Note: the PDK is modified. The flow below ran on ASAP7 with modified .lib files, in which the cells' delays, pin capacitances and power were randomly rescaled. The results are therefore not those of the original ASAP7. The other PDK files (.lef, .gds, wire RC) are unchanged.

==> src/rtl/serial_link_if.sv <==
// Handshake bundle between position requesters, the link scheduler and the serial frame engine.
interface serial_link_if #(
  parameter int unsigned NUM_REQ = 4,
  parameter int unsigned DATA_W  = 10
);
  localparam int unsigned ID_W = (NUM_REQ > 1) ? $clog2(NUM_REQ) : 1;

  logic [NUM_REQ-1:0]        req_valid;
  logic [NUM_REQ*DATA_W-1:0] req_data;
  logic [NUM_REQ-1:0]        req_ready;
  logic [DATA_W-1:0]         tx_data;
  logic [ID_W-1:0]           tx_id;
  logic                      tx_start;
  logic                      tx_busy;
  logic                      tx_done;

  modport master (
    output req_valid, req_data, tx_busy, tx_done,
    input  req_ready, tx_data, tx_id, tx_start
  );

  modport slave (
    input  req_valid, req_data, tx_busy, tx_done,
    output req_ready, tx_data, tx_id, tx_start
  );
endinterface

==> src/rtl/serial_link_scheduler.sv <==
// Round-robin scheduler sharing one serial position transmitter among NUM_REQ sources,
// with frame timeout supervision and an enforced idle gap between frames.
module serial_link_scheduler #(
  parameter int unsigned NUM_REQ        = 4,
  parameter int unsigned DATA_W         = 10,
  parameter int unsigned GAP_CYCLES     = 100,
  parameter int unsigned TIMEOUT_CYCLES = 64
) (
  input  logic          clk,
  input  logic          reset,
  serial_link_if.slave  link,
  output logic          link_idle,
  output logic          timeout_err,
  output logic [15:0]   frame_count
);
  localparam int unsigned ID_W  = (NUM_REQ > 1) ? $clog2(NUM_REQ) : 1;
  localparam int unsigned TMO_W = $clog2(TIMEOUT_CYCLES + 1);
  localparam int unsigned GAP_W = (GAP_CYCLES > 0) ? $clog2(GAP_CYCLES + 1) : 1;

  typedef enum logic [1:0] {IDLE, LAUNCH, WAIT_DONE, GAP} state_t;

  state_t             state_q, state_d;
  logic [ID_W-1:0]    rr_ptr_q;
  logic [DATA_W-1:0]  tx_data_q;
  logic [ID_W-1:0]    tx_id_q;
  logic               tx_start_q;
  logic [TMO_W-1:0]   tmo_cnt_q;
  logic [GAP_W-1:0]   gap_cnt_q;

  logic               grant_any;
  logic [ID_W-1:0]    grant_idx;
  logic [ID_W-1:0]    cand;
  logic [DATA_W-1:0]  grant_word;
  logic [NUM_REQ-1:0] ready_c;
  logic               accept, start_d, tmo_err_d, done_d, gap_load;
  logic               tmo_hit, gap_last;

  assign tmo_hit  = (tmo_cnt_q == TMO_W'(TIMEOUT_CYCLES - 1));
  assign gap_last = (gap_cnt_q <= GAP_W'(1));

  assign link.req_ready = ready_c;
  assign link.tx_data   = tx_data_q;
  assign link.tx_id     = tx_id_q;
  assign link.tx_start  = tx_start_q;

  // First valid requester at or after rr_ptr, wrapping modulo NUM_REQ
  always_comb begin
    grant_any  = 1'b0;
    grant_idx  = '0;
    cand       = '0;
    grant_word = '0;
    for (int unsigned k = 0; k < NUM_REQ; k++) begin
      cand = ID_W'((32'(rr_ptr_q) + k) % NUM_REQ);
      if (!grant_any && link.req_valid[cand]) begin
        grant_any = 1'b1;
        grant_idx = cand;
      end
    end
    for (int unsigned k = 0; k < NUM_REQ; k++) begin
      if (ID_W'(k) == grant_idx) grant_word = link.req_data[k*DATA_W +: DATA_W];
    end
  end

  // State register
  always_ff @(posedge clk or posedge reset) begin
    if (reset) state_q <= IDLE;
    else       state_q <= state_d;
  end

  // Next-state logic
  always_comb begin
    state_d = state_q;
    unique case (state_q)
      IDLE:      if (grant_any) state_d = LAUNCH;
      LAUNCH:    if (!link.tx_busy) state_d = WAIT_DONE;
      WAIT_DONE: if (link.tx_done || tmo_hit) state_d = (GAP_CYCLES == 0) ? IDLE : GAP;
      GAP:       if (gap_last) state_d = IDLE;
      default:   state_d = IDLE;
    endcase
  end

  // Output/control decode; ready is held low while reset is asserted
  always_comb begin
    ready_c   = '0;
    accept    = 1'b0;
    start_d   = 1'b0;
    tmo_err_d = 1'b0;
    done_d    = 1'b0;
    gap_load  = 1'b0;
    unique case (state_q)
      IDLE: begin
        if (grant_any && !reset) begin
          accept  = 1'b1;
          ready_c = NUM_REQ'(1) << grant_idx;
        end
      end
      LAUNCH:    start_d = !link.tx_busy;
      WAIT_DONE: begin
        done_d    = link.tx_done;
        tmo_err_d = !link.tx_done && tmo_hit;
        gap_load  = (link.tx_done || tmo_hit) && (GAP_CYCLES != 0);
      end
      GAP:       ;
      default:   ;
    endcase
  end

  // Registered datapath and counters
  always_ff @(posedge clk or posedge reset) begin
    if (reset) begin
      rr_ptr_q    <= '0;
      tx_data_q   <= '0;
      tx_id_q     <= '0;
      tx_start_q  <= 1'b0;
      timeout_err <= 1'b0;
      frame_count <= '0;
      link_idle   <= 1'b1;
      tmo_cnt_q   <= '0;
      gap_cnt_q   <= '0;
    end else begin
      tx_start_q  <= start_d;
      timeout_err <= tmo_err_d;
      link_idle   <= (state_d == IDLE);
      if (accept) begin
        tx_data_q <= grant_word;
        tx_id_q   <= grant_idx;
        rr_ptr_q  <= ID_W'((32'(grant_idx) + 32'd1) % NUM_REQ);
      end
      if (start_d)                 tmo_cnt_q <= '0;
      else if (state_q == WAIT_DONE) tmo_cnt_q <= tmo_cnt_q + TMO_W'(1);
      if (done_d) frame_count <= frame_count + 16'd1;
      if (gap_load)            gap_cnt_q <= GAP_W'(GAP_CYCLES);
      else if (state_q == GAP) gap_cnt_q <= gap_cnt_q - GAP_W'(1);
    end
  end
endmodule

==> src/flat_wrapper.sv <==
// flat-port wrapper written by rule: the top's interface ports become plain ports
module serial_link_scheduler_flat 
#(
  parameter int unsigned NUM_REQ        = 4,
  parameter int unsigned DATA_W         = 10,
  parameter int unsigned GAP_CYCLES     = 100,
  parameter int unsigned TIMEOUT_CYCLES = 64
)
  (clk, reset, link_idle, timeout_err, frame_count, link_req_valid, link_req_data, link_tx_busy, link_tx_done, link_req_ready, link_tx_data, link_tx_id, link_tx_start);
  serial_link_if #(.NUM_REQ(NUM_REQ), .DATA_W(DATA_W)) link_i ();
  input  logic clk;
  input  logic reset;
  output logic link_idle;
  output logic timeout_err;
  output logic [15:0] frame_count;
  input wire logic [$bits(link_i.req_valid)-1:0] link_req_valid;
  input wire logic [$bits(link_i.req_data)-1:0] link_req_data;
  input wire logic [$bits(link_i.tx_busy)-1:0] link_tx_busy;
  input wire logic [$bits(link_i.tx_done)-1:0] link_tx_done;
  output wire logic [$bits(link_i.req_ready)-1:0] link_req_ready;
  output wire logic [$bits(link_i.tx_data)-1:0] link_tx_data;
  output wire logic [$bits(link_i.tx_id)-1:0] link_tx_id;
  output wire logic [$bits(link_i.tx_start)-1:0] link_tx_start;
  assign link_i.req_valid = link_req_valid;
  assign link_i.req_data = link_req_data;
  assign link_i.tx_busy = link_tx_busy;
  assign link_i.tx_done = link_tx_done;
  assign link_req_ready = link_i.req_ready;
  assign link_tx_data = link_i.tx_data;
  assign link_tx_id = link_i.tx_id;
  assign link_tx_start = link_i.tx_start;
  serial_link_scheduler #(.NUM_REQ(NUM_REQ), .DATA_W(DATA_W), .GAP_CYCLES(GAP_CYCLES), .TIMEOUT_CYCLES(TIMEOUT_CYCLES)) u_core (.clk(clk), .reset(reset), .link(link_i), .link_idle(link_idle), .timeout_err(timeout_err), .frame_count(frame_count));
endmodule
==> config.mk <==
export PLATFORM = asap7
export DESIGN_NAME = serial_link_scheduler_flat
export DESIGN_NICKNAME = d
export VERILOG_FILES = /design/src/rtl/serial_link_if.sv /design/src/rtl/serial_link_scheduler.sv /design/src/flat_wrapper.sv
export SDC_FILE = /design/constraint.sdc
export NUM_CORES = 1
export LEC_CHECK = 0
export ABC_AREA = 1
export BUFFER_PORTS_ARGS = -buffer_cell BUFx2_ASAP7_75t_R
export CORE_ASPECT_RATIO = 0.5
export CORE_MARGIN = 2.5
export CORE_UTILIZATION = 55
export CORNER = TC
export CTS_CLUSTER_DIAMETER = 50
export DETAILED_ROUTE_END_ITERATION = 10
export GPL_TIMING_DRIVEN = 0
export PLACE_DENSITY = 0.79
export SLEW_MARGIN = 20
export SYNTH_ARGS = -nofsm -noshare
export SYNTH_HDL_FRONTEND = slang
export SYNTH_SLANG_ARGS = --single-unit
export TC_NLDM_LIB_FILES = /design/modified/asap7sc7p5t_AO_RVT_TT_nldm_211120.lib /design/modified/asap7sc7p5t_INVBUF_RVT_TT_nldm_220122.lib /design/modified/asap7sc7p5t_OA_RVT_TT_nldm_211120.lib /design/modified/asap7sc7p5t_SIMPLE_RVT_TT_nldm_211120.lib /design/modified/asap7sc7p5t_SEQ_RVT_TT_nldm_220123.lib
export TNS_END_PERCENT = 10
==> constraint.sdc <==
# times in ps, capacitances in fF
create_clock -name clk -period 590 [get_ports clk]
set_input_delay 59 -clock clk [delete_from_list [all_inputs] [get_ports clk]]
set_output_delay 59 -clock clk [all_outputs]
set_load 3 [all_outputs]
==> asap7_excerpts/config.mk <==
# Excerpt of asap7/config.mk
# A value set with ?= is a default, which the design's own settings replace.
export DONT_USE_CELLS          = *x1p*_ASAP7* *xp*_ASAP7*
export DONT_USE_CELLS          += SDF* ICG*
export MIN_ROUTING_LAYER       ?= M2
export MIN_CLK_ROUTING_LAYER   ?= M4
export MAX_ROUTING_LAYER       ?= M7
==> asap7_excerpts/tech.lef <==
# Excerpt of asap7/lef/asap7_tech_1x_201209.lef
LAYER M1
  TYPE ROUTING ;
  DIRECTION VERTICAL ;
  PITCH 0.036 ;
  WIDTH 0.018 ;
END M1
LAYER M2
  TYPE ROUTING ;
  DIRECTION HORIZONTAL ;
  WIDTH 0.018 ;
  PITCH 0.045 0.036 ;
END M2
LAYER M3
  TYPE ROUTING ;
  DIRECTION VERTICAL ;
  PITCH 0.036 ;
  WIDTH 0.018 ;
END M3
LAYER M4
  TYPE ROUTING ;
  DIRECTION HORIZONTAL ;
  PITCH 0.048 ;
  WIDTH 0.024 ;
END M4
LAYER M5
  TYPE ROUTING ;
  DIRECTION VERTICAL ;
  PITCH 0.048 ;
  WIDTH 0.024 ;
END M5
LAYER M6
  TYPE ROUTING ;
  DIRECTION HORIZONTAL ;
  PITCH 0.064 ;
  WIDTH 0.032 ;
END M6
LAYER M7
  TYPE ROUTING ;
  DIRECTION VERTICAL ;
  PITCH 0.064 ;
  WIDTH 0.032 ;
  TYPE ROUTING ;
  DIRECTION VERTICAL ;
END M7
# Excerpt of asap7/lef/asap7sc7p5t_28_R_1x_220121a.lef
SITE asap7sc7p5t
  CLASS CORE ;
  SIZE 0.054 BY 0.270 ;
END asap7sc7p5t
==> asap7_excerpts/setRC.tcl <==
# Excerpt of asap7/setRC.tcl
# Resistance in kohm and capacitance in fF, per um of wire. Final timing uses extracted values instead.
set_layer_rc -layer M2 -resistance 4.62311E-02 -capacitance 1.84542E-01
set_layer_rc -layer M3 -resistance 3.63251E-02 -capacitance 1.53955E-01
set_layer_rc -layer M4 -resistance 2.03083E-02 -capacitance 1.89434E-01
set_layer_rc -layer M5 -resistance 1.93005E-02 -capacitance 1.71593E-01
set_layer_rc -layer M6 -resistance 1.18619E-02 -capacitance 1.76146E-01
set_layer_rc -layer M7 -resistance 1.25311E-02 -capacitance 1.47030E-01
set_wire_rc -signal -resistance 3.23151E-02 -capacitance 1.73323E-01
set_wire_rc -clock -resistance 5.13971E-02 -capacitance 1.44549E-01
==> asap7_excerpts/modified/cells.lib <==
/* Modified .lib (not the original ASAP7 values) */
/* An excerpt, not the whole library; the values are the modified ones that the flow read. Cells:
   for some kinds of gate, the type with the most instances after synthesis of run 1. It also covers
   part of the worst setup path after layout of run 1. Delay tables are given for some arcs of that
   path, cut to the rows and columns near its slews and loads. Where several tables fit an arc's
   edges, the slowest sets its delay; tables that set no delay on this path are left out. Further
   tables are examples, with their first few index points only. Units and nominal conditions, the
   same in each file, are given once. Everything else is left out. */
/* /design/modified/asap7sc7p5t_AO_RVT_TT_nldm_211120.lib (modified) */
library (asap7sc7p5t_AO_RVT_TT_nldm_211120) {
  delay_model : table_lookup;
  capacitive_load_unit (1,ff);
  leakage_power_unit : "1pW";
  time_unit : "1ps";
  voltage_unit : "1V";
  input_threshold_pct_fall : 50;
  input_threshold_pct_rise : 50;
  nom_voltage : 0.7;
  output_threshold_pct_fall : 50;
  output_threshold_pct_rise : 50;
  slew_lower_threshold_pct_fall : 10;
  slew_lower_threshold_pct_rise : 10;
  slew_upper_threshold_pct_fall : 90;
  slew_upper_threshold_pct_rise : 90;
  lu_table_template (delay_template_7x7_x1) {
    variable_1 : input_net_transition;
    variable_2 : total_output_net_capacitance;
  }
  cell (AO21x1_ASAP7_75t_R) {
    area : 0.08748;
    leakage_power () {
      value : 120.12;
    }
    pin (Y) {
      direction : output;
      function : "(A1 * A2) + (B)";
      max_capacitance : 46.08;
      timing () {
        related_pin : "A1";
        timing_sense : positive_unate;
        timing_type : combinational;
        cell_rise (delay_template_7x7_x1) {
          index_1 ("5, 10");
          index_2 ("0.72, 1.44");
          values ( \
            "17.1651, 20.5341", \
            "18.3056, 21.6731" \
          );
        }
      }
    }
    pin (A1) {
      direction : input;
      capacitance : 0.739513;
    }
    pin (A2) {
      direction : input;
      capacitance : 0.758127;
    }
    pin (B) {
      direction : input;
      capacitance : 0.75908;
    }
  }
}
/* /design/modified/asap7sc7p5t_INVBUF_RVT_TT_nldm_220122.lib (modified) */
library (asap7sc7p5t_INVBUF_RVT_TT_nldm_211120) {
  lu_table_template (delay_template_7x7_x1) {
    variable_1 : input_net_transition;
    variable_2 : total_output_net_capacitance;
  }
  power_lut_template (power_template_7x7_x1) {
    variable_1 : input_transition_time;
    variable_2 : total_output_net_capacitance;
  }
  cell (BUFx3_ASAP7_75t_R) {
    area : 0.08748;
    leakage_power () {
      value : 112.55;
    }
    pin (Y) {
      direction : output;
      function : "A";
      max_capacitance : 92.16;
    }
    pin (A) {
      direction : input;
      capacitance : 0.774396;
    }
  }
  cell (BUFx4f_ASAP7_75t_R) {
    area : 0.11664;
    pin (Y) {
      direction : output;
      function : "A";
      max_capacitance : 184.32;
      timing () {
        related_pin : "A";
        timing_sense : positive_unate;
        timing_type : combinational;
        cell_rise (delay_template_7x7_x1) {
          index_1 ("20, 40");
          index_2 ("5.76, 11.52, 23.04");
          values ( \
            "27.2056, 33.8194, 46.5315", \
            "32.9375, 39.6354, 52.498" \
          );
        }
      }
    }
    pin (A) {
      direction : input;
      capacitance : 1.23515;
    }
  }
  cell (INVx1_ASAP7_75t_R) {
    area : 0.04374;
    leakage_power () {
      value : 39.9039;
    }
    pin (Y) {
      direction : output;
      function : "!A";
      max_capacitance : 46.08;
      timing () {
        related_pin : "A";
        timing_sense : negative_unate;
        timing_type : combinational;
        cell_rise (delay_template_7x7_x1) {
          index_1 ("5, 10");
          index_2 ("0.72, 1.44, 2.88");
          values ( \
            "9.87722, 14.073, 22.273", \
            "12.4401, 16.6107, 24.7574" \
          );
        }
      }
      internal_power () {
        related_pin : "A";
        rise_power (power_template_7x7_x1) {
          index_1 ("5, 10");
          index_2 ("0.72, 1.44");
          values ( \
            "0.181148, 0.185888", \
            "0.173193, 0.177665" \
          );
        }
      }
    }
    pin (A) {
      direction : input;
      capacitance : 0.737714;
    }
  }
}
/* /design/modified/asap7sc7p5t_OA_RVT_TT_nldm_211120.lib (modified) */
library (asap7sc7p5t_OA_RVT_TT_nldm_211120) {
  lu_table_template (delay_template_7x7_x1) {
    variable_1 : input_net_transition;
    variable_2 : total_output_net_capacitance;
  }
  power_lut_template (power_template_7x7_x1) {
    variable_1 : input_transition_time;
    variable_2 : total_output_net_capacitance;
  }
  cell (OA21x2_ASAP7_75t_R) {
    area : 0.10206;
    pin (Y) {
      direction : output;
      function : "(A1 * B) + (A2 * B)";
      max_capacitance : 92.16;
      timing () {
        related_pin : "B";
        timing_sense : positive_unate;
        timing_type : combinational;
        when : "(A1 * !A2)";
        cell_fall (delay_template_7x7_x1) {
          index_1 ("10, 20, 40");
          index_2 ("1.44, 2.88, 5.76");
          values ( \
            "17.9617, 20.8272, 25.7738", \
            "21.4152, 24.2807, 29.2466", \
            "27.2587, 30.2332, 35.287" \
          );
        }
      }
    }
    pin (A1) {
      direction : input;
      capacitance : 0.52695;
    }
    pin (A2) {
      direction : input;
      capacitance : 0.555646;
    }
    pin (B) {
      direction : input;
      capacitance : 0.544021;
    }
  }
  cell (OAI21x1_ASAP7_75t_R) {
    area : 0.11664;
    leakage_power () {
      value : 135.882;
    }
    pin (Y) {
      direction : output;
      function : "(!A1 * !A2) + (!B)";
      max_capacitance : 46.08;
      internal_power () {
        related_pin : "B";
        when : "(!A1 * A2)";
        rise_power (power_template_7x7_x1) {
          index_1 ("5, 10, 20");
          index_2 ("0.72, 1.44, 2.88");
          values ( \
            "0.295814, 0.298991, 0.304096", \
            "0.287197, 0.292952, 0.295043", \
            "0.283453, 0.285135, 0.291768" \
          );
        }
      }
    }
    pin (A1) {
      direction : input;
      capacitance : 1.05678;
    }
    pin (A2) {
      direction : input;
      capacitance : 0.904872;
    }
    pin (B) {
      direction : input;
      capacitance : 1.18816;
    }
  }
}
/* /design/modified/asap7sc7p5t_SIMPLE_RVT_TT_nldm_211120.lib (modified) */
library (asap7sc7p5t_SIMPLE_RVT_TT_nldm_211120) {
  lu_table_template (delay_template_7x7_x1) {
    variable_1 : input_net_transition;
    variable_2 : total_output_net_capacitance;
  }
  cell (AND3x1_ASAP7_75t_R) {
    area : 0.08748;
    leakage_power () {
      value : 87.6612;
    }
    pin (Y) {
      direction : output;
      function : "(A * B * C)";
      max_capacitance : 46.08;
      timing () {
        related_pin : "A";
        timing_sense : positive_unate;
        timing_type : combinational;
        cell_rise (delay_template_7x7_x1) {
          index_1 ("5, 10");
          index_2 ("0.72, 1.44, 2.88");
          values ( \
            "31.9787, 37.501, 46.9451", \
            "33.8705, 39.4619, 48.7976" \
          );
        }
      }
    }
    pin (A) {
      direction : input;
      capacitance : 0.737194;
    }
    pin (B) {
      direction : input;
      capacitance : 0.691269;
    }
    pin (C) {
      direction : input;
      capacitance : 0.690362;
    }
  }
  cell (NAND2x1_ASAP7_75t_R) {
    area : 0.08748;
    leakage_power () {
      value : 62.0401;
    }
    pin (Y) {
      direction : output;
      function : "(!A) + (!B)";
      max_capacitance : 46.08;
      timing () {
        related_pin : "A";
        timing_sense : negative_unate;
        timing_type : combinational;
        cell_fall (delay_template_7x7_x1) {
          index_1 ("20, 40");
          index_2 ("1.44, 2.88, 5.76");
          values ( \
            "13.2723, 17.7636, 26.1235", \
            "16.4722, 21.7222, 30.9842" \
          );
        }
      }
    }
    pin (A) {
      direction : input;
      capacitance : 1.34665;
    }
    pin (B) {
      direction : input;
      capacitance : 1.34685;
    }
  }
  cell (NOR2x1_ASAP7_75t_R) {
    area : 0.08748;
    leakage_power () {
      value : 37.7489;
    }
    pin (Y) {
      direction : output;
      function : "(!A * !B)";
      max_capacitance : 46.08;
      timing () {
        related_pin : "B";
        timing_sense : negative_unate;
        timing_type : combinational;
        cell_fall (delay_template_7x7_x1) {
          index_1 ("20, 40, 80");
          index_2 ("0.72, 1.44, 2.88");
          values ( \
            "15.7708, 20.026, 26.8205", \
            "20.6257, 26.4254, 35.3758", \
            "27.2543, 35.0467, 47.3909" \
          );
        }
      }
    }
    pin (A) {
      direction : input;
      capacitance : 1.20163;
    }
    pin (B) {
      direction : input;
      capacitance : 1.22062;
    }
  }
  cell (OR3x1_ASAP7_75t_R) {
    area : 0.08748;
    leakage_power () {
      value : 69.1505;
    }
    pin (Y) {
      direction : output;
      function : "(A) + (B) + (C)";
      max_capacitance : 46.08;
      timing () {
        related_pin : "A";
        timing_sense : positive_unate;
        timing_type : combinational;
        cell_rise (delay_template_7x7_x1) {
          index_1 ("5, 10");
          index_2 ("0.72, 1.44");
          values ( \
            "19.1588, 23.5656", \
            "21.5718, 25.9703" \
          );
        }
      }
    }
    pin (A) {
      direction : input;
      capacitance : 0.798537;
    }
    pin (B) {
      direction : input;
      capacitance : 0.746634;
    }
    pin (C) {
      direction : input;
      capacitance : 0.74702;
    }
  }
  cell (TIEHIx1_ASAP7_75t_R) {
    area : 0.04374;
    leakage_power () {
      value : 0.508563;
    }
    pin (H) {
      direction : output;
      function : "1";
    }
  }
  cell (XOR2x2_ASAP7_75t_R) {
    area : 0.16038;
    leakage_power () {
      value : 150.756;
    }
    pin (Y) {
      direction : output;
      function : "(A * !B) + (!A * B)";
      max_capacitance : 92.16;
      timing () {
        related_pin : "A";
        timing_sense : negative_unate;
        timing_type : combinational;
        when : "B";
        cell_rise (delay_template_7x7_x1) {
          index_1 ("5, 10, 20");
          index_2 ("1.44, 2.88, 5.76");
          values ( \
            "46.9629, 52.528, 62.0443", \
            "49.3452, 54.9004, 64.4218", \
            "54.099, 59.5949, 69.0999" \
          );
        }
      }
    }
    pin (A) {
      direction : input;
      capacitance : 1.19709;
    }
    pin (B) {
      direction : input;
      capacitance : 1.26364;
    }
  }
}
/* /design/modified/asap7sc7p5t_SEQ_RVT_TT_nldm_220123.lib (modified) */
library (asap7sc7p5t_SEQ_RVT_TT_nldm_220123) {
  lu_table_template (delay_template_7x7) {
    variable_1 : input_net_transition;
    variable_2 : total_output_net_capacitance;
  }
  power_lut_template (passive_power_template_7x1) {
    variable_1 : input_transition_time;
  }
  cell (DFFASRHQNx1_ASAP7_75t_R) {
    area : 0.37908;
    leakage_power () {
      value : 152.934;
    }
    pin (QN) {
      direction : output;
      function : "IQN";
      max_capacitance : 46.08;
      timing () {
        related_pin : "CLK";
        timing_sense : non_unate;
        timing_type : rising_edge;
        cell_fall (delay_template_7x7) {
          index_1 ("20, 40");
          index_2 ("1.44, 2.88");
          values ( \
            "87.2393, 99.7826", \
            "95.057, 107.604" \
          );
        }
      }
    }
    pin (CLK) {
      direction : input;
      capacitance : 0.587882;
      internal_power () {
        when : "(!D * !RESETN * !SETN * !QN)";
        rise_power (passive_power_template_7x1) {
          index_1 ("5, 10");
          values ( \
            "0.291045, 0.287878" \
          );
        }
      }
    }
    pin (D) {
      direction : input;
      capacitance : 0.713332;
    }
    pin (RESETN) {
      direction : input;
      capacitance : 0.939533;
    }
    pin (SETN) {
      direction : input;
      capacitance : 1.3709;
    }
    ff (IQN,IQNN) {
      clear : "!SETN";
      clocked_on : "CLK";
      next_state : "!D";
      preset : "!RESETN";
    }
  }
}
(results with the modified .lib)
# Word level (Yosys, flattened, before mapping)
# Cells that the tools add are included.
[classes]
n_shift = 1
n_eq_ne = 7
muxes = 37
order_cmp = 5
n_reduce_logical = 17
addsub = 7
[ops]
columns = ["cell", "count"]
rows = [
  ["$mux W10", 4],
  ["$mux W7", 4],
  ["$add A16 B1 Y16 const B", 1],
  ["$mux W2", 8],
  ["$mux W1", 14],
  ["$lt A2 B3 Y1 const B", 4],
  ["$bmux W1 S2", 4],
  ["$mux W4", 2],
  ["$pmux W2 S4", 1],
  ["$add A7 B1 Y7 const B", 1],
  ["$eq A7 B6 Y1 const B", 1],
  ["$le A7 B1 Y1 const B", 1],
  ["$sub A7 B1 Y7 const B", 1],
  ["$logic_not A1 Y1", 6],
  ["$logic_not A2 Y1", 3],
  ["$logic_and A1 B1 Y1", 5],
  ["$add A2 B1 Y2 const B", 2],
  ["$add A2 B2 Y2 const B", 2],
  ["$eq A2 B2 Y1 const A", 2],
  ["$eq A2 B2 Y1 const B", 2],
  ["$reduce_bool A2 Y1", 2],
  ["$shl A1 B2 Y4 const A", 1],
  ["$eq A1 B2 Y1 const A", 1],
  ["$eq A2 B1 Y1 const B", 1],
  ["$logic_or A1 B1 Y1", 1],
]
[word_totals]
regBits = 49
input_bits = 48
elab_cells = 84

# Logic depth before layout (Yosys ltp)
# Gate-level depths: netlist of run 1.
[depth]
ltp_word = 17
ltp_mapped = 13

# Worst setup path before layout of run 1
# No wires, ideal clock.
[synth_timing]
kind = "register -> register"
startpoint = "reg u_core.state_q[0]"
endpoint = "reg u_core.frame_count[14]"
path_slack_ps = 108.4
stages_incl_launch_ff = 10
arrival_ps = 447.3
t_required_ps = 555.7
cell_sequence = "DFFASRHQNx1 -> INVx4 -> NOR2x2 -> NAND2x2 -> NOR2x2 -> NAND3x2 -> NOR2x2 -> NAND3x2 -> NOR2x2 -> XOR2x2"
[synth_between]
elab_chain_len = 2
[synth_rtl]
columns = ["element", "line_no", "text"]
rows = [
  ["from (decl)", "serial_link_scheduler.sv:22", "state_t state_q, state_d;"],
  ["from (signal assigned)", "serial_link_scheduler.sv:67", "else state_q <= state_d;"],
  ["$eq A2 B2 Y1", "serial_link_scheduler.sv:90", "unique case (state_q)"],
  ["$mux W1", "serial_link_scheduler.sv:90", ""],
  ["to (signal assigned)", "serial_link_scheduler.sv:131", "if (done_d) frame_count <= frame_count + 16'd1;"],
  ["to (decl)", "serial_link_scheduler.sv:14", "output logic [15:0] frame_count"],
]
# Every way passes these cells.
# A chain may end at the register's enable or synchronous reset.

# Final worst setup path of run 1
[layout_timing]
startpoint = "reg u_core.rr_ptr_q[0]"
endpoint = "out link_req_ready[3]"
[layout_between]
elab_chain_len = 15
word_cells_on_any_way = 29
cone_classes = "3 x add/sub; 1 x shift; 18 x mux; 7 x reduce/logical"
[layout_rtl]
columns = ["element", "line_no", "text"]
rows = [
  ["from (decl)", "serial_link_scheduler.sv:23", "logic [ID_W-1:0] rr_ptr_q;"],
  ["from (signal assigned)", "serial_link_scheduler.sv:127", "rr_ptr_q <= ID_W'((32'(grant_idx) + 32'd1) % NUM_REQ);"],
  ["parallel branches: the longest is 13 deep, another holds $add A2 B1 Y2", "n/a", ""],
  ["$mux W4 (*)", "serial_link_scheduler.sv:92", "if (grant_any && !reset) begin"],
  ["$mux W4 (*)", "serial_link_scheduler.sv:90", ""],
  ["to (decl)", "flat_wrapper.sv:20", "output wire logic [$bits(link_i.req_ready)-1:0] link_req_ready;"],
]
# Mark *: on every way between the ends. The select of a mux whose other input is x is not followed.

# Cells and area after synthesis of run 1, for the excerpt's cell types
[synth_cell_usage]
columns = ["lib_cell", "count", "area_um2"]
rows = [
  ["INVx1", 102, 4.461],
  ["DFFASRHQNx1", 49, 18.575],
  ["OAI21x1", 33, 3.849],
  ["AO21x1", 29, 2.537],
  ["NOR2x1", 29, 2.537],
  ["NAND2x1", 26, 2.274],
  ["XOR2x2", 12, 1.925],
  ["AND3x1", 9, 0.787],
  ["OA21x2", 7, 0.714],
  ["BUFx3", 3, 0.262],
  ["BUFx4f", 2, 0.233],
  ["OR3x1", 2, 0.175],
  ["TIEHIx1", 1, 0.044],
  ["types not in the excerpt (23)", 97, 14.084],
  ["total", 401, 52.459],
]

# Worst setup path after layout of run 1, arc by arc
# Loads are pin plus wire capacitance. Wire resistance can move a delay away from a plain table lookup.
[layout_path_start]
kind = "register -> output"
launch_clock_arrival_ps = 68.5
[layout_arcs]
columns = ["lib_cell", "arc", "edge_in_out", "wire_delay_in_ps", "input_transition_ps", "fanout", "load_cap_fF", "arc_delay_ps"]
rows = [
  ["DFFASRHQNx1", "CLK to QN", "rise to fall", 0.0, 35.4, 1, 1.90, 97.1],
  ["BUFx12", "A to Y", "fall to fall", 0.2, 43.8, 9, 15.63, 45.5],
  ["BUFx6f", "A to Y", "fall to fall", 1.8, 21.8, 2, 2.78, 23.8],
  ["XOR2x2", "A to Y", "fall to rise", 0.2, 8.8, 3, 4.43, 59.3],
  ["NOR2x1", "B to Y", "rise to fall", 0.3, 38.3, 1, 1.11, 23.3],
  ["OAI21x1", "A1 to Y", "fall to rise", 0.1, 29.2, 2, 2.45, 23.8],
  ["NAND2x1", "A to Y", "rise to fall", 0.1, 30.6, 2, 1.98, 16.7],
  ["OA21x2", "B to Y", "fall to fall", 0.2, 21.4, 1, 0.79, 20.5],
  ["BUFx3", "A to Y", "fall to fall", 0.0, 9.0, 3, 5.52, 25.8],
  ["OAI21x1", "B to Y", "fall to rise", 0.3, 19.2, 2, 2.42, 13.8],
  ["BUFx4f", "A to Y", "rise to rise", 0.1, 31.0, 10, 12.44, 36.9],
  ["NOR2x1", "B to Y", "rise to fall", 0.6, 36.9, 1, 0.70, 19.7],
  ["BUFx2", "A to Y", "fall to fall", 0.0, 22.8, 1, 3.30, 31.1],
]
[layout_capture]
arrival_ps = 510.6
t_required_ps = 531.0
path_slack_ps = 20.4

(results with the modified .lib)
==> results of run 1 <==
-- through the flow --
| stage | area [sq um] | hold WS (ps) |
|---|---|---|
| 2_1_floorplan | 54.56 | 59.88 |
| 3_3_place_gp | 61.94 | 84.09 |
| 3_5_place_dp | 62.48 | 84.76 |
| 4_1_cts | 64.27 | 16.72 |
| 5_1_grt | 65.00 | 15.75 |
| 6_report | 65.00 | 18.22 |
-- where the power goes --
| group | internal [uW] | leakage [uW] | total [uW] | switching, uW |
|---|---|---|---|---|
| logic | 12.5 | 0.0328 | 33.0 | 20.4 |
| registers | 66.2 | 0.00412 | 66.2 | 0 |
| clock network | 54.8 | 0.00115 | 94.3 | 39.5 |
| total | 133 | 0.0381 | 193 | 60.0 |
-- cell type report --
cell class	instances	area, sq um
multi-input combinational	228	27.28
fill	480	24.23
sequential	49	18.57
timing repair buffer	95	7.567
inverter	112	5.132
tie	49	2.143
clock buffer	8	1.458
buffer	11	1.443
tap	48	1.400
-- path summary, 6_finish.rpt --
| kind | startpoint | cells after the start | end | slack, ps |
|---|---|---|---|---|
| max reg2reg | u_core.state_q[0] | 9 | u_core.frame_count[14] | 75 |
| min reg2reg | u_core.frame_count[14] | 2 | u_core.frame_count[15] | 93 |
| min | reset | 3 | u_core.link.tx_data[9] | 18 |
| min in group clk | link_tx_busy | 3 | u_core.link.tx_start | 19 |
| max in group asynchronous | reset | 4 | u_core.link_idle | 471 |
| max | u_core.rr_ptr_q[0] | 12 | link_req_ready[3] | 20 |
-- synthesized netlist by cell type (3+ instances only) --
cell type	n	area [sq um]
AND2x2	8	0.6998
OA21x2	7	0.7144
NOR2x1	29	2.537
NOR3x1	12	1.925
OAI22x1	11	1.604
AO32x1	4	0.4666
NAND2x1	26	2.274
AND3x1	9	0.7873
BUFx3	3	0.2624
AOI21x1	4	0.4666
XOR2x2	12	1.925
OA31x2	10	2.187
NAND3x1	6	0.9623
INVx2	7	0.4082
DFFASRHQNx1	49	18.57
INVx1	102	4.461
AO21x1	29	2.537
OAI21x1	33	3.849
NAND3x2	3	0.8748
XNOR2x2	3	0.4811
NOR2x2	8	1.166
NAND2x2	5	0.7290
-- registers in the layout, indices dropped and copies added, names as in the netlist --
name / cells
u_core.frame_count: 16
u_core.link.tx_id: 2
u_core.timeout_err: 1
u_core.state_q: 2
u_core.rr_ptr_q: 2
u_core.gap_cnt_q: 7
u_core.tmo_cnt_q: 7
u_core.link.tx_start: 1
u_core.link_idle: 1
u_core.link.tx_data: 10
-- logic make-up (layout without fill, tap and decap cells) --
family	Yosys count	after routing
compound gates	100	100
xor+xnor	15	15
buf+inv	123	226
flops	49	49
other cells	1	49
simple gates	113	113
-- critical path: stages, from the launching register on --
cell and delay (ps):
DFFASRHQNx1 97, BUFx12 46, BUFx6f 24, XOR2x2 59, NOR2x1 23, OAI21x1 24, NAND2x1 17, OA21x2 21
BUFx3 26, OAI21x1 14, BUFx4f 37, NOR2x1 20, BUFx2 31
-- per-layer routing --
layer | vias up | wire (microns) | part of all wire
M1 | 1499 | - | -
M2 | 1916 | 402 | 0.38
M3 | 191 | 483 | 0.46
M4 | 66 | 93 | 0.088
M5 | 0 | 80 | 0.075
M6 | 0 | 0 | 0
M7 | - | 0 | 0
-- timing repair --
item	4_1_cts	5_1_grt
endpoints found under the hold margin	1	0
setup endpoints to repair	1	3
setup buffers	3	7
hold buffers	1	0
resized for setup	0	3
pin swaps	1	2
==> metrics list, run 1 <==
- Averaged over all synthesized cells, the footprint is ~0.13 sq um.
- Clock edge transition at the registers on the reported setup and hold paths: between 30 and 40 ps
- Crit Path Category: reg -> out
- Summed over all layers, the global routing overflow is 0.
- Arrival time of the worst setup path: just over 500 ps
- The final hold violation count came to 0.
* Number of nets with antenna violations after routing: 0
- M3 usage: 0.1104
- Worst-Skew Late Latency: 69 ps
* Vias in the first global route: 3,439
- First-pass GRT wire length: between 1500 and 2000 microns
* Layout overhead on the synthesized area: 23.90%
* Final count of pins violating max slew: 0
* Combinational family with the most area after synthesis: simple AND/OR/NAND/NOR gates
- Proportion of synthesized flip-flops having asynchronous set or reset: 1.000
- Fraction of synthesized cell area in xor and xnor cells: 0.04586
- M2 is the most crowded layer.
* Number of diodes added for antenna fixing: 0
- After synthesis, the netlist uses 36 different library cells.
- Kind of capture point of the worst setup path: output port
- Htree depth: 2
- Port Buffer Count: 82
- Tmin final: roughly 570 ps
- Worst-case headroom to the max-slew limit: 0.5976
- The tool flagged a number of max-cap violations equal to 0.
- Flop and latch count out of synthesis: slightly below 50
* Placer's final routability congestion estimate: 0.5263
* Data required time at the worst endpoint: about 530 ps
- For this design the ratio of total power to cell area is around 3000 mW/mm^2.
- Fmax: 1755 MHz
* Share of the yosys chip area belonging to registers: 0.3541
- First-pass DRT Iterations: 4
- Of the available clock period, the critical path in the final layout requires 0.9655.
- The library cells used most frequently in the layout, excluding fill and tap cells, are INVx1, BUFx2, DFFASRHQNx1, TIEHIx1, OAI21x1.
* Leakage: around 0.038 uW
* Share of final-layout standard cells stronger than drive strength 1: 0.3297
- The count of cells in the finished layout, fillers not included, comes to 600.
- Total Negative Setup Slacks: 0 ps
* Number of buffers created by CTS: 5
- Yosys warning count: 1
- TritonCTS clock tree: built
- Post-synthesis simple-gate area fraction: 0.2432
* RSZ-0062 raised after global routing: false
- Worst voltage drop across the vdd grid: ~1800 uV
- Among all flip-flop cells after synthesis, the most frequent one is DFFASRHQNx1.
* Starting density of the core: 0.5879
- After detailed routing, the average wire length per cell comes to ~1.8 microns.
- From left edge to right edge, the die measures ~19 microns.
* Final Routed Wirelength: roughly 1100 microns
- The synthesized netlist occupies a cell area of 52.46 sq um.
- Of the total synthesized cell area, the portion taken by full adders, half adders and majority gates is 0.
- Share of the synthesized area in compound gates (AO/OA/AOI/OAI): 0.2310
- In the routed layout, each cell is associated on average with a via count of 6.120.
- Setup violations remaining at the end of the flow were counted as 0.
* Number of buffers between clock root and the deepest sink: 2
- In the global route stage, M4 resource usage came out at 0.02339.
- Core area: 89.23 sq um
* PnR worst setup slack: 20.35 ps
- After floorplanning, the core was divided into 24 placement rows.
- Maximum clock skew at final layout: around 4.8 ps
- At the pin with the least slew margin, the transition time is roughly 130 ps.
- Largest net degree at the start of global routing: 26
- Max FO, Critical Path: 10
- Placed Cells incl. Taps: between 500 and 600
- Type of the most critical hold path: in -> async
* Full die area: 224.0 sq um
- Once detailed placement completed, the half-perimeter wirelength came to slightly below 900 microns.
* Most common cell after layout, fill and taps aside: INVx1
* CP startpoint kind: register
* Share of the core filled with cells in the final layout: 0.7284
* Global router's overall resource usage: 0.05690
- Measured along the y axis, the die boundary spans 11.91 microns.
- Mapped Cells: 401
- In this run, the number of DRC markers left after iteration 0 of detailed routing was 89.
- Number of nets in the final layout: 599
- During I/O placement, the number of pins put on the boundary was 83.
* Total vias in the final route: ~3,700
- Count of unresolved DRC violations after routing: 0
- Status: complete, no violations
- OpenSTA, run right after detailed placement, puts the worst setup slack at about 76 ps.
- For this design, the sink count on the clock tree is roughly 50.
- The design draws between 150 and 200 uW.
* Root buffer cell: BUFx4
* Global Route M2 Usage: 0.1175
Power figures use the tool's default switching activity.
==> run 2: changes to the inputs <==
--- a/config.mk
+++ b/config.mk
@@ -11,6 +11,7 @@
 export CORE_MARGIN = 2.5
 export CORE_UTILIZATION = 55
 export CORNER = TC
+export CTS_BUF_LIST = BUFx4_ASAP7_75t_R
 export CTS_CLUSTER_DIAMETER = 50
 export DETAILED_ROUTE_END_ITERATION = 10
 export GPL_TIMING_DRIVEN = 0
(results with the modified .lib)
==> run 2 against run 1 <==
Effect of this change: sequential share of layout area increased by 0.40 points; sequential cell count unchanged; combinational power decreased by 2%; die area unchanged; clock-buffer cell count decreased by 2; largest power group is now registers; non-clock buffer count decreased by 2; sequential power about the same; register-to-register slack about the same; final area decreased by 1.4%; largest cell class unchanged.
==> metrics list, run 2 (synthesis gave the netlist of run 1 again) <==
- Status: complete, no violations
- Total of max-cap violations: 0 (unchanged)
* Largest register by flop count: u_core.frame_count
* CP startpoint kind: register
- The final antenna-violating net count was 0 (unchanged).
- RSZ-0062 raised after global routing: false
- Height of the chip: 11.91 microns (unchanged)
- The measured slew at the worst slew-check pin came to 127.4 ps (-1.351 ps).
- The pin count of the biggest net entering global routing is 26 (unchanged).
- The number of DRC violations after detailed-routing iteration 0 was 85 (-4.5%).
- The chip width is 18.81 microns (unchanged).
* Largest register FFs: 16 (unchanged)
- The setup slack at placement came to 75.73 ps (unchanged).
- The worst relative slew slack is 0.6018 (+0.004224).
- The M4 layer wire length in the routed design came to 90 microns (-3.2%).
- The M2 wire length came to 398 microns (-1.0%).
- The residual overflow from global routing came to 0 (unchanged).
- Final critical-path share of the clock period: 0.9647 (about the same)
* CTS Sinks: 49 (unchanged)
* Most common cell after layout, fill and taps aside: INVx1
- The number of buffers inserted during clock tree synthesis was 5 (unchanged).
* Starting density of the core: 0.5879 (unchanged)
- The total leakage power was 0.03734 uW (-2.0%).
- The area growth from synthesis to layout is 22.18%.
- Crit Path Category: reg -> out
* PnR worst setup slack: 20.80 ps (+0.4493 ps)
* Global router's overall resource usage: 0.05665 (-0.0002522)
* Root buffer cell: BUFx4
* Worst-Skew Late Latency: 69 ps (about the same)
* Detailed placement HPWL: 878.3 microns (unchanged)
* Total vias in the final route: 3,673 (+0.027%)
- The number of iterations in the first detailed-routing pass is 2 (-2).
- Vias in the first global route: 3,434 (-0.15%)
- Routed wire per std cell: 1.754 microns (-0.71%)
- Clock edge transition at the registers on the reported setup and hold paths: 36 ps (about the same)
- Placer's final routability congestion estimate: 0.5263 (unchanged)
- Htree depth: 2 (unchanged)
- First-pass GRT wire length: 1665 microns (-0.36%)
- The row count came to 24 (unchanged).
- The standard cell area after detailed placement came to 62.48 sq um (unchanged).
- Hold violation count in the final report: 0 (unchanged)
- TritonCTS built the clock tree.
* Number of buffers between clock root and the deepest sink: 2 (unchanged)
- The number of placed I/O pins is 83 (unchanged).
- The maximum clock frequency is 1757 MHz (about the same).
- The wire length on M3 came to 473 microns (-2.1%).
- Share of final-layout standard cells stronger than drive strength 1: 0.3273 (-0.002437)
* Maximum clock skew at final layout: 5.859 ps (+1.069 ps)
- The tightest min-delay check is of the in -> reg type.
- Max FO, Critical Path: 10 (unchanged)
- The routed wire length was 1049 microns (-1.0%).
- Cell Pwr Density: 2506 mW/mm^2 (-16%)
- The final cell utilization of the core was 0.7183 (-0.01013).
* Port Buffer Count: 82 (unchanged)
- Kind of capture point of the worst setup path: output port
- The full die area was 224.0 sq um (unchanged).
- In the layout the commonest cells are INVx1, BUFx2, DFFASRHQNx1, TIEHIx1, OAI21x1.
* Total Negative Setup Slacks: 0 ps (unchanged)
- Core area: 89.23 sq um (unchanged)
* Final count of pins violating max slew: 0 (unchanged)
- Total of endpoints with negative setup slack in the final report: 0 (unchanged)
- The final instance area was 64.09 sq um (-1.4%).
- Data required time at the worst endpoint: 531 ps (about the same)
* Number of nets in the final layout: 597 (-0.33%)
- DR vias/cell: 6.142 (+0.36%)
- Worst voltage drop across the vdd grid: 1064 uV (-40%)
- Number of diodes added for antenna fixing: 0 (unchanged)
* Tmin final: 569.2 ps (-0.4493 ps)
- Count of unresolved DRC violations after routing: 0 (unchanged)
* Arrival time of the worst setup path: 510 ps (about the same)
- The worst reg-to-reg setup slack came to 74 ps (about the same).
## run 2: changes by cell type in the layout (fill, tap and decap cells not counted), sizes merged
cell	delta
BUF	-4
INV	+2
## run 2: report_power, final
group | internal [uW] | total [uW] | switching, uW
combinational | 12.2 | 32.5 | 20.3
sequential | 66.2 | 66.2 | 0
clock | 22.5 | 62.0 | 39.5
## run 2: cell type report
type                       count  area (sq um)
clock inverter                 2        0.1750
multi-input combinational    228         27.28
clock buffer                   6        0.6124
timing repair buffer          93         7.334
tap                           48         1.400
inverter                     112         5.132
fill                         494         25.14
buffer                        11         1.443
sequential                    49         18.57
tie                           49         2.143
## run 2: metal layers
| metal | share of wire | GRT usage | up-vias |
|---|---|---|---|
| M1 | - | - | 1495 |
| M2 | 0.38 | 0.1167 | 1924 |
| M3 | 0.45 | 0.1088 | 188 |
| M4 | 0.086 | 0.02322 | 66 |
| M5 | 0.082 | 0.02787 | 0 |
| M6 | 0 | 0 | 0 |
| M7 | 0 | 0 | - |
## run 2: timing repair
item | CTS | global route
hold buffers | 1 | 0
setup buffers | 3 | 5
pin swaps | 1 | 2
endpoints found under the hold margin | 1 | 0
resized for setup | 0 | 3
endpoints found under the setup margin | 1 | 3
## run 2: worst paths after layout
path / startpoint / endpoint / cells past startpoint
setup / recovery: u_core.rr_ptr_q[0] / link_req_ready[1] / 12
hold / removal: link_tx_busy / u_core.link.tx_start / 3
setup reg to reg: u_core.state_q[0] / u_core.frame_count[14] / 9
hold reg to reg: u_core.frame_count[14] / u_core.frame_count[15] / 2
max in group asynchronous: reset / u_core.link_idle / 4
min in group asynchronous: reset / u_core.tmo_cnt_q[2] / 3
## run 2: critical path, cell delays in order (launching register included)
cell and delay [ps]:
DFFASRHQNx1 97, BUFx12 45, NAND2x2 20, OAI21x1 28
NOR2x2 34, OAI21x1 20, OA21x2 36, INVx3 24
NOR2x2 28, NAND2x2 23, BUFx6f 30, NOR2x1 18
BUFx2 32
## run 2: stage by stage
step	power (uW)	std cells	hold slack (ps)
floorplan	90.65	449	59.88
global placement	99.00	579	84.09
detailed placement	100.4	581	84.76
CTS	161.1	593	16.77
global route	165.6	598	15.93
finish	160.6	598	17.94
==> run 3: changes to the inputs <==
--- a/config.mk
+++ b/config.mk
@@ -9,13 +9,14 @@
 export BUFFER_PORTS_ARGS = -buffer_cell BUFx2_ASAP7_75t_R
 export CORE_ASPECT_RATIO = 0.5
 export CORE_MARGIN = 2.5
-export CORE_UTILIZATION = 55
+export CORE_UTILIZATION = 30
 export CORNER = TC
-export CTS_BUF_LIST = BUFx4_ASAP7_75t_R
+export CTS_BUF_LIST = BUFx4_ASAP7_75t_R BUFx8_ASAP7_75t_R
 export CTS_CLUSTER_DIAMETER = 50
 export DETAILED_ROUTE_END_ITERATION = 10
 export GPL_TIMING_DRIVEN = 0
-export PLACE_DENSITY = 0.79
+export PLACE_DENSITY = 0.48
+export REMOVE_ABC_BUFFERS = 1
 export SLEW_MARGIN = 20
 export SYNTH_ARGS = -nofsm -noshare
 export SYNTH_HDL_FRONTEND = slang
(results with the modified .lib)
==> run 3 against run 2 <==
Effect of this change: via count fell by 1.3%; core utilization shrank 33 points; critical path depth did not move; clock-buffer cell count grew 1; global-route usage is 1.6 points lower; first-iteration DRC count shrank 19%; sequential power about the same; hold slack worse by 1.0 ps; critical endpoint unchanged.
==> metrics list, run 3 (synthesis gave the netlist of run 1 again) <==
- The biggest cell delay along the critical path was 105 ps (+8 ps).
* RSZ-0062 raised after global routing: true
- Largest register FFs: 16 (unchanged)
- Post-route insts no fill: 620 (+3.7%)
- The pin count of the biggest net entering global routing is 27 (+3.8%).
* PnR worst setup slack: 13.83 ps (-6.970 ps)
- Height of the chip: 14.35 microns (+21%)
- The first-pass GRT wire length came to 1794 microns (+7.7%).
- Register-to-register setup slack: 70 ps (-4 ps)
* Leakage: 0.03733 uW (about the same)
- The final HPWL from detailed placement was 937.7 microns (+6.8%).
* Ports placed on the boundary: 83 (unchanged)
* CTS Sinks: 49 (unchanged)
- CTS placed an instance of BUFx4 at the clock tree root.
- Compared with the post-synthesis result, the final layout area differs by 23.48%.
- The clock transition at the registers of the reported paths was 37 ps (about the same).
- The worst register-to-register path ends at u_core.frame_count[14].
* Worst path cell trace: BUFx3, BUFx6f, OAI21x1, NOR2x2, BUFx3, INVx2, OAI21x1, OAI22x1, NOR2x2, NAND2x2, NOR2x1, BUFx2
- The residual overflow from global routing is 0 (unchanged).
* First-pass DRT Iterations: 4 (+2)
- Worst-case setup slack after placement: -32.14 ps (-107.9 ps)
* Area occupied by multi-input gates: 27.28 sq um (unchanged)
- The maximum buffer depth of the clock tree is 2 (unchanged).
- The M4 layer wire length in the routed design was 95 microns (+5.6%).
* Worst-Skew Late Latency: 69 ps (about the same)
- Number of nets in the final layout: 601 (+0.67%)
* Port Buffer Count: 82 (unchanged)
- The measured slew at the worst slew-check pin was 133.8 ps (+6.413 ps).
- The data arrival time of the critical path is 517 ps (+7 ps).
* Final Routed Wirelength: 1153 microns (+9.9%)
* Cell Pwr Density: 2587 mW/mm^2 (+3.2%)
* Tmin final: 576.2 ps (+6.970 ps)
* Number of fill cells in the layout: 873 (+77%)
- Data required time at the worst endpoint: 531 ps (about the same)
- The worst hold path belongs to the class in -> async.
* M2 Wirelength: 463 microns (+16%)
* Share of final-layout standard cells stronger than drive strength 1: 0.3339 (+0.006662)
* DR vias/cell: 5.845 (-4.8%)
- Hold violation count in the final report: 0 (unchanged)
- Total area of sequential cells: 18.57 sq um (unchanged)
- Standard-cell rows: 33 (+38%)
* Placed Cells incl. Taps: 591 (+1.7%)
- Count of unresolved DRC violations after routing: 0 (unchanged)
- The average wire per standard cell was 1.860 microns (+6.0%).
* Kind of capture point of the worst setup path: output port
* DIE WIDTH: 23.70 microns (+26%)
* Crit-path slowest cell: DFFASRHQNx1
* Vias in the first global route: 3,391 (-1.3%)
- Cell family with most CP delay: buffers and inverters
- TritonCTS clock tree: built
- The flow ran to the end, and the final reports show no timing, DRC or antenna violations.
- Number of nets with antenna violations after routing: 0 (unchanged)
* Total of max-cap violations: 0 (unchanged)
* Number of buffers created by CTS: 5 (unchanged)
- The antenna diode instance count is 0 (unchanged).
* Total vias in the final route: 3,624 (-1.3%)
* Core area: 166.0 sq um (+86%)
- Crit Path Category: reg -> out
* M3 routed wirelength: 507 microns (+7.2%)
- Leaving out fill and tap cells, the most frequent cell in the layout is INVx1.
* Global router's overall resource usage: 0.04109 (-0.01556)
- CP startpoint kind: register
- Buffers & Inverters on Critical Path: 5 (+1)
* Placer's final routability congestion estimate: 0.5180 (-1.6%)
- Htree depth: 2 (unchanged)
- The final worst-path cycle share was 0.9766 (+0.01181).
- Max FO, Critical Path: 5 (-5)
- The maximum clock frequency came to 1736 MHz (-1.2%).
* Worst reg-to-reg path cell count: 9 (unchanged)
* Full die area: 340.1 sq um (+52%)
* Top library cells by usage in the layout, fill and taps aside: INVx1, BUFx2, DFFASRHQNx1, TIEHIx1, OAI21x1
- The worst register-to-register path begins at u_core.state_q[0].
- The highest ir drop seen on vdd was 1286 uV (+21%).
* Largest register by flop count: u_core.frame_count
* Worst-case headroom to the max-slew limit: 0.5818 (-0.02004)
- DRC marker count from the first detailed-route iteration: 69 (-19%)
- Maximum clock skew at final layout: 6.089 ps (+0.2297 ps)
- The starting density of the core is 0.3160 (-0.2719).
- Total of endpoints with negative setup slack in the final report: 0 (unchanged)
- The max-slew violation count is 0 (unchanged).
==> run 3: changes by cell type in the layout (fill, tap and decap cells not counted), moves of 2 or more <==
cell,change
BUFx3,+10
BUFx12f,-2
BUFx4f,-2
BUFx8,+2
==> run 3: worst max path at each step <==
stage                             startpoint                 to  slack [ps]  depth (start not counted)
final                     u_core.rr_ptr_q[0]  link_req_ready[1]          14                         12
after global routing      u_core.rr_ptr_q[0]  link_req_ready[1]          -4                         12
after CTS                 u_core.rr_ptr_q[0]  link_req_ready[2]         -22                         10
after detailed placement  u_core.rr_ptr_q[0]  link_req_ready[3]         -32                         11
after global placement    u_core.rr_ptr_q[0]  link_req_ready[2]        -121                          9
after floorplan           u_core.rr_ptr_q[0]  link_req_ready[3]         -41                          9
==> run 3: area by class of cell <==
class | instances | share of cell area
inverter | 112 | 0.07968
clock inverter | 1 | 0.001125
clock buffer | 7 | 0.01328
tap | 66 | 0.02971
sequential | 49 | 0.2867
multi-input combinational | 228 | 0.4211
tie | 49 | 0.03309
timing repair buffer | 108 | 0.1353
==> run 3: repair_timing <==
action / CTS / global route
hold buffers: 1 / 1
endpoints found under the setup margin: 5 / 4
gates cloned: 0 / 0
hold endpoints to repair: 10 / 1
setup buffers: 7 / 12
resized for setup: 4 / 0
pin swaps: 6 / 6
==> run 3: routing by layer <==
layer | GRT usage | vias up | share of wire
M7 | 0 | - | 0
M6 | 0 | 0 | 0
M5 | 0.02141 | 0 | 0.075
M4 | 0.01872 | 65 | 0.082
M3 | 0.07297 | 140 | 0.44
M2 | 0.08941 | 1916 | 0.40
M1 | - | 1503 | -
==> run 3: where the power goes <==
group          total (uW)  switching (uW)  leakage [uW]  internal, uW
clock network        68.9            38.8      0.000651          30.0
registers            66.2               0       0.00412          66.2
logic                32.5            20.4        0.0326          12.0
==> run 3: through the flow <==
stage          TNS, ps  hold slack [ps]  cell area, sq um  power (uW)    util
2_1_floorplan   -249.6            59.88             53.10       89.14       -
3_3_place_gp     -1528            85.36             61.00       98.14  0.3675
3_5_place_dp    -96.91            81.42             61.95       99.51  0.3732
4_1_cts         -24.03            1.073             63.66       168.0  0.3835
5_1_grt         -4.469            15.75             64.78       173.7  0.3903
6_report             0            16.94             64.78       167.6  0.3903
==> run 3: worst min-delay path, cell delays in order <==
cell and delay (ps):
BUFx2 17, BUFx2 27, INVx4 36
